--- config.mk ---
export PLATFORM = ihp-sg13g2
export DESIGN_NAME = reg_file
export DESIGN_NICKNAME = d
export VERILOG_FILES = /design/src/rtl/reg_file_pkg.sv /design/src/rtl/reg_file_read_port.sv /design/src/rtl/reg_file.sv
export SDC_FILE = /design/constraint.sdc
export NUM_CORES = 2
export LEC_CHECK = 0
export BUFFER_PORTS_ARGS = -buffer_cell sg13g2_buf_1
export CORE_ASPECT_RATIO = 1.75
export CORE_UTILIZATION = 45
export CTS_BUF_LIST = sg13g2_buf_4 sg13g2_buf_8 sg13g2_buf_16
export DETAILED_ROUTE_END_ITERATION = 7
export PLACE_DENSITY_LB_ADDON = 0.08
export SYNTH_ARGS = -nofsm -noshare
export SYNTH_HDL_FRONTEND = slang
export SYNTH_SLANG_ARGS = --single-unit
export TNS_END_PERCENT = 20
--- constraint.sdc ---
create_clock -name clk -period 2.6 [get_ports clk]
set_clock_uncertainty 0.2 [all_clocks]
set_input_delay 0.52 -clock clk [delete_from_list [all_inputs] [get_ports clk]]
set_output_delay 0.52 -clock clk [all_outputs]
set_load 0.01 [all_outputs]
--- src/rtl/reg_file_pkg.sv ---
// Shared register-file constants, also consumed by the ALU and the decoder.
// x0 is hard-wired to zero and is addressed by REG_ZERO.
package reg_file_pkg;

  localparam int unsigned XLEN     = 32;
  localparam int unsigned ADDR_W   = 5;
  localparam int unsigned NUM_REGS = 2 ** ADDR_W;
  localparam int unsigned REG_ZERO = 0;

  typedef logic [XLEN-1:0]   word_t;
  typedef logic [ADDR_W-1:0] reg_idx_t;

  // A write only lands when enabled and not aimed at x0.
  function automatic logic is_reg_write(input logic we, input logic is_zero_idx);
    return we && !is_zero_idx;
  endfunction

endpackage

--- src/rtl/reg_file_read_port.sv ---
// One combinational read port: index decode, x0 forcing and, when
// REG_FILE_BYPASS_EN is defined, write-through forwarding of the pending write.
module reg_file_read_port #(
  parameter int unsigned XLEN   = reg_file_pkg::XLEN,
  parameter int unsigned ADDR_W = reg_file_pkg::ADDR_W
) (
  input  logic [ADDR_W-1:0]                 rs,
  input  logic [(2**ADDR_W)-1:0][XLEN-1:0]  regs,
`ifdef REG_FILE_BYPASS_EN
  input  logic                              reset,
  input  logic                              we,
  input  logic [ADDR_W-1:0]                 rd,
  input  logic [XLEN-1:0]                   wd,
`endif
  output logic [XLEN-1:0]                   rdata
);

  import reg_file_pkg::*;

  logic rs_is_zero;

  assign rs_is_zero = (rs == ADDR_W'(REG_ZERO));

`ifdef REG_FILE_BYPASS_EN
  logic fwd_hit;

  // Forwarding is suppressed under reset so the ports read the cleared file.
  assign fwd_hit = !reset && is_reg_write(we, rd == ADDR_W'(REG_ZERO)) && (rs == rd);
`endif

  // NOTE: every always_comb output gets a default first so no latch is inferred.
  always_comb begin
    rdata = regs[rs];
`ifdef REG_FILE_BYPASS_EN
    if (fwd_hit) rdata = wd;
`endif
    if (rs_is_zero) rdata = '0;
  end

endmodule

--- src/rtl/reg_file.sv ---
// Integer register file: 2**ADDR_W x XLEN, two combinational read ports, one
// synchronous write port, x0 reads zero. Define REG_FILE_BYPASS_EN for write-through.
module reg_file #(
  parameter int unsigned XLEN   = reg_file_pkg::XLEN,
  parameter int unsigned ADDR_W = reg_file_pkg::ADDR_W
) (
  input  logic              clk,
  input  logic              reset,
  input  logic              we,
  input  logic [ADDR_W-1:0] rd,
  input  logic [XLEN-1:0]   wd,
  input  logic [ADDR_W-1:0] rs1,
  input  logic [ADDR_W-1:0] rs2,
  output logic [XLEN-1:0]   rd1,
  output logic [XLEN-1:0]   rd2
);

  import reg_file_pkg::*;

  localparam int unsigned NREGS = 2 ** ADDR_W;

  logic [NREGS-1:0][XLEN-1:0] regs;
  logic                       wr_en;

  assign wr_en = is_reg_write(we, rd == ADDR_W'(REG_ZERO));

  // NOTE: the storage array is reset deliberately; the whole file must read
  // zero after reset, and reset wins over a write on the same edge.
  always_ff @(posedge clk) begin
    if (reset) begin
      regs <= '0;
    end else if (wr_en) begin
      regs[rd] <= wd;
    end
  end

  reg_file_read_port #(
    .XLEN   (XLEN),
    .ADDR_W (ADDR_W)
  ) u_port1 (
    .rs    (rs1),
    .regs  (regs),
`ifdef REG_FILE_BYPASS_EN
    .reset (reset),
    .we    (we),
    .rd    (rd),
    .wd    (wd),
`endif
    .rdata (rd1)
  );

  reg_file_read_port #(
    .XLEN   (XLEN),
    .ADDR_W (ADDR_W)
  ) u_port2 (
    .rs    (rs2),
    .regs  (regs),
`ifdef REG_FILE_BYPASS_EN
    .reset (reset),
    .we    (we),
    .rd    (rd),
    .wd    (wd),
`endif
    .rdata (rd2)
  );

endmodule

==> summary.md <==
| Metric | Value |
|---|---|
| Slew Limit Headroom | `76.6%` |
| Netlist cell types | `31` |
| Final Power | `39000 µW` |
| Crit-path leading delay family | `compound AO/OA/AOI/OAI gates` |
| Area contributors post-synth | `dfrbpq_1, mux4_1, nand2_1` |
| IO Port Bufs | `113` |
| Main combinational cell family by area after synthesis | `multiplexers` |
| Die ar. | `286000 µm²` |
| Leading area contributor after synthesis | `dfrbpq_1` |
| GPL Wtd Cong | `0.494` |
| H-tree depth | `5` |
| Most common cell on crit path | `buf_16` |
| CP startpoint kind | `input port` |
| Largest regs | `regs x992` |
| Hpwl dp | `249000 µm` |
| Fmax | `364 MHz` |
| Max-fanout violation count | `1` |
| Worst Max-Slew Pin Slew | `586 ps` |
| Clk root buf | `buf_16` |
| Metal2 WL | `169000 µm` |
| TritonCTS clock tree | `built` |
| Commonest cells in the synthesized netlist | `nand2_1, dfrbpq_1, a21oi_1` |
| Initial DRC Count | `3794` |
| Xor-xnor portion of the synthesized cell area | `0%` |
| Clk pin slew, worst setup/hold paths | `20 ps` |
| Die Wd | `412 µm` |
| Num CTS Buffers | `173` |
| WL final | `320000 µm` |
| DR vias | `51500` |
| Max reg flops | `992` |
| Vias in the first global route | `49600` |
| Crit path max fanout | `5` |
| FF-to-FF path depth | `2` |
| Most frequent cell after synthesis | `nand2_1` |
| Fin crit share | `106%` |
| Post-synthesis simple-gate area fraction | `15.9%` |
| HP Class | `reg -> reg` |
| Area Overhead vs Synth | `17.3%` |
| Worst reg-to-reg setup slack | `1860 ps` |
| Core area | `248000 µm²` |
| Largest register by flop count | `regs` |
| Metal4 Usage GRT | `0.950%` |
| Global routing usage on Metal3 | `20.9%` |
| Worst r2r src | `regs[546]$_SDFFE_PP0P_` |
| Max-cap violations | `0` |
| VDD IR-drop max | `17.6 mV` |
| Wire length on Metal3 | `132000 µm` |
| Post-Synthesis Cells | `5980` |
| TritonCTS Sinks | `992` |
| Mux cell area share after synthesis | `17.3%` |
| Vias per std cell | `6.61` |
| GRT Util Overall | `14.1%` |
| Finish-stage setup viols | `9` |
| Post-synth top flop | `dfrbpq_1` |
| Hold worst-path end | `regs[494]$_SDFFE_PP0P_` |
| DRT Pass-1 Iters | `5` |
| Starting Density | `45.2%` |
| Worst setup EP type | `output port` |
| Number of well taps | `0` |
| Top cell type's share of synthesized area | `43.4%` |
| Share of cells above drive strength 1 | `15.1%` |
| Worst EP arrival | `2020 ps` |
| Min-Delay Startpoint | `regs[494]$_SDFFE_PP0P_` |
| Ys Warns | `1` |
| Failing checks | `fanout limit, setup timing` |
| Outcome | `complete, but fails checks` |
| Bufs on Longest Clock Path | `4` |
| Global routing's busiest layer | `Metal2` |
| Largest net degree at the start of global routing | `17` |
| I/O pins | `114` |
| Worst-Skew Late Latency | `430 ps` |
| First-pass GRT wire length | `446000 µm` |
| Complex-gate fraction of the synthesized area | `12.4%` |
| Die Y | `695 µm` |
| CP max stage cell | `a221oi_1` |
| DRT antenna net count | `0` |
| Inst Count DP | `7554` |
| Seq/Total Area, Yosys | `43.4%` |
| Core Rows | `174` |
| WP buf/inv | `5` |
| Pwr/cell area | `297 nW/µm²` |
| Count of final hold-check violations | `0` |
| Hold depth | `2` |
| R2R Path End | `regs[546]$_SDFFE_PP0P_` |
| Final worst path period need | `2740 ps` |
| Post-Syn Area | `112000 µm²` |
| Worst EP required | `1880 ps` |
| Mean Syn Cell Area | `18.7 µm²` |
| Setup CP Type | `in -> out` |
| CP peak stage delay | `500 ps` |
| Metal4 routed WL | `18000 µm` |
| Fin. max-slew vios | `0` |
| Initial antenna violation count | `5` |
| CP Cell Sequence | `buf_16 > buf_16 > buf_16 > mux4_1 > mux2_1 > a221oi_1 > buf_4 > a21oi_2 > buf_8` |
| Gr ovfl total | `0` |
| Leak | `8.06 µW` |
| WL per Instance | `41.1 µm` |
| Worst setup margin | `-145 ps` |
| RSZ-0062 raised after global routing | `yes` |
| Final std cells w/o fill | `7788` |
| GR Util Metal2 | `36.2%` |
| DRC viols | `0` |
| Layout Nets | `7835` |
| Seq cells post-synth | `992` |
-- worst register-to-register path, delay by kind of cell (launching register included) --
| kind | cells | stage delay [ps] |
|---|---|---|
| AOI/OAI and AO/OA | 1 | 80 |
| and+or+nand+nor | 1 | 80 |
| DFF | 1 | 250 |
-- final cells by class --
type,instances,area (µm²)
antenna,1,5.44
clock buffer,177,8030
fill,13700,116000
inverter,7,39.9
multi-input combinational,4250,51400
sequential,992,48600
tie,992,7200
timing repair buffer,1369,16100
-- cells in the final DEF (no fill, tap or decap), types with 2 or more instances in the layout --
master / netlist / layout
nand2_1: 1884 / 1879
tiehi: 1 / 992
dfrbpq_1: 992 / 986
a21oi_1: 959 / 930
buf_1: 239 / 730
mux4_1: 434 / 434
buf_2: 68 / 296
buf_16: 46 / 223
buf_8: 250 / 188
a21oi_2: 146 / 175
a221oi_1: 163 / 163
mux2_1: 156 / 151
nand2_2: 128 / 133
buf_4: 127 / 107
and2_1: 62 / 62
nor2b_1: 65 / 60
nor2_1: 63 / 59
nand2b_1: 60 / 59
a22oi_1: 40 / 40
o21ai_1: 33 / 33
nor2_2: 22 / 26
or2_1: 18 / 18
nor2b_2: 4 / 9
inv_1: 6 / 6
nand2b_2: 5 / 6
dfrbpq_2: 0 / 6
mux2_2: 0 / 5
nor4_1: 2 / 2
nor3_2: 2 / 2
nand3_1: 2 / 2
dlygate4sd3_1: 0 / 2
-- routing by layer --
metal | vias up | part of all wire, %
Metal3 | 1872 | 41
Metal2 | 24800 | 53
Metal1 | 24700 | -
Metal4 | 30 | 5.6
Metal5 | - | 0.16
-- through the flow --
step	setup TNS, ps	setup WS, ps	utilization (%)	area, µm²	hold slack [ps]
2_1_floorplan	0	534	-	119000	85.4
3_3_place_gp	-5280	-526	49.0	121000	94.3
3_5_place_dp	-5630	-495	49.0	121000	101
4_1_cts	-4490	-273	52.6	130000	1.27
5_1_grt	-3950	-317	53.0	131000	20.3
6_report	-551	-145	53.0	131000	108
-- where the power goes --
| part | switching, µW | total [µW] | internal (µW) |
|---|---|---|---|
| Sequential | 61.1 | 20900 | 20800 |
| Combinational | 1560 | 3030 | 1470 |
| Clock | 5140 | 15100 | 9910 |
-- worst max-delay path by stage --
| stage | startpoint | depth (start not counted) | slack (ps) | end |
|---|---|---|---|---|
| floorplan | rs2[1] | 7 | 530 | rd2[16] |
| global placement | rs2[1] | 9 | -530 | rd2[10] |
| detailed placement | rs2[1] | 11 | -490 | rd2[5] |
| CTS | rs2[0] | 10 | -270 | rd2[10] |
| global route | regs[842]$_SDFFE_PP0P_ | 6 | -320 | rd2[10] |
| finish | rs2[0] | 9 | -140 | rd2[10] |
-- repair_timing --
action                                 4_1_cts  5_1_grt
pin swaps                                   19       40
resized for setup                          106      122
setup endpoints to repair                   50       64
hold buffers                                 1        1
endpoints found under the hold margin        1        1
setup buffers                               33       26
-- kinds of logic (layout without fill, tap and decap cells) --
family,count (synthesis),in the layout
AOI/OAI and AO/OA,1341,1341
buffers and inverters,737,1553
DFF,992,992
and+or+nand+nor,2319,2319
muxes,590,590
other,1,993
(Power assumes the default switching activity.)
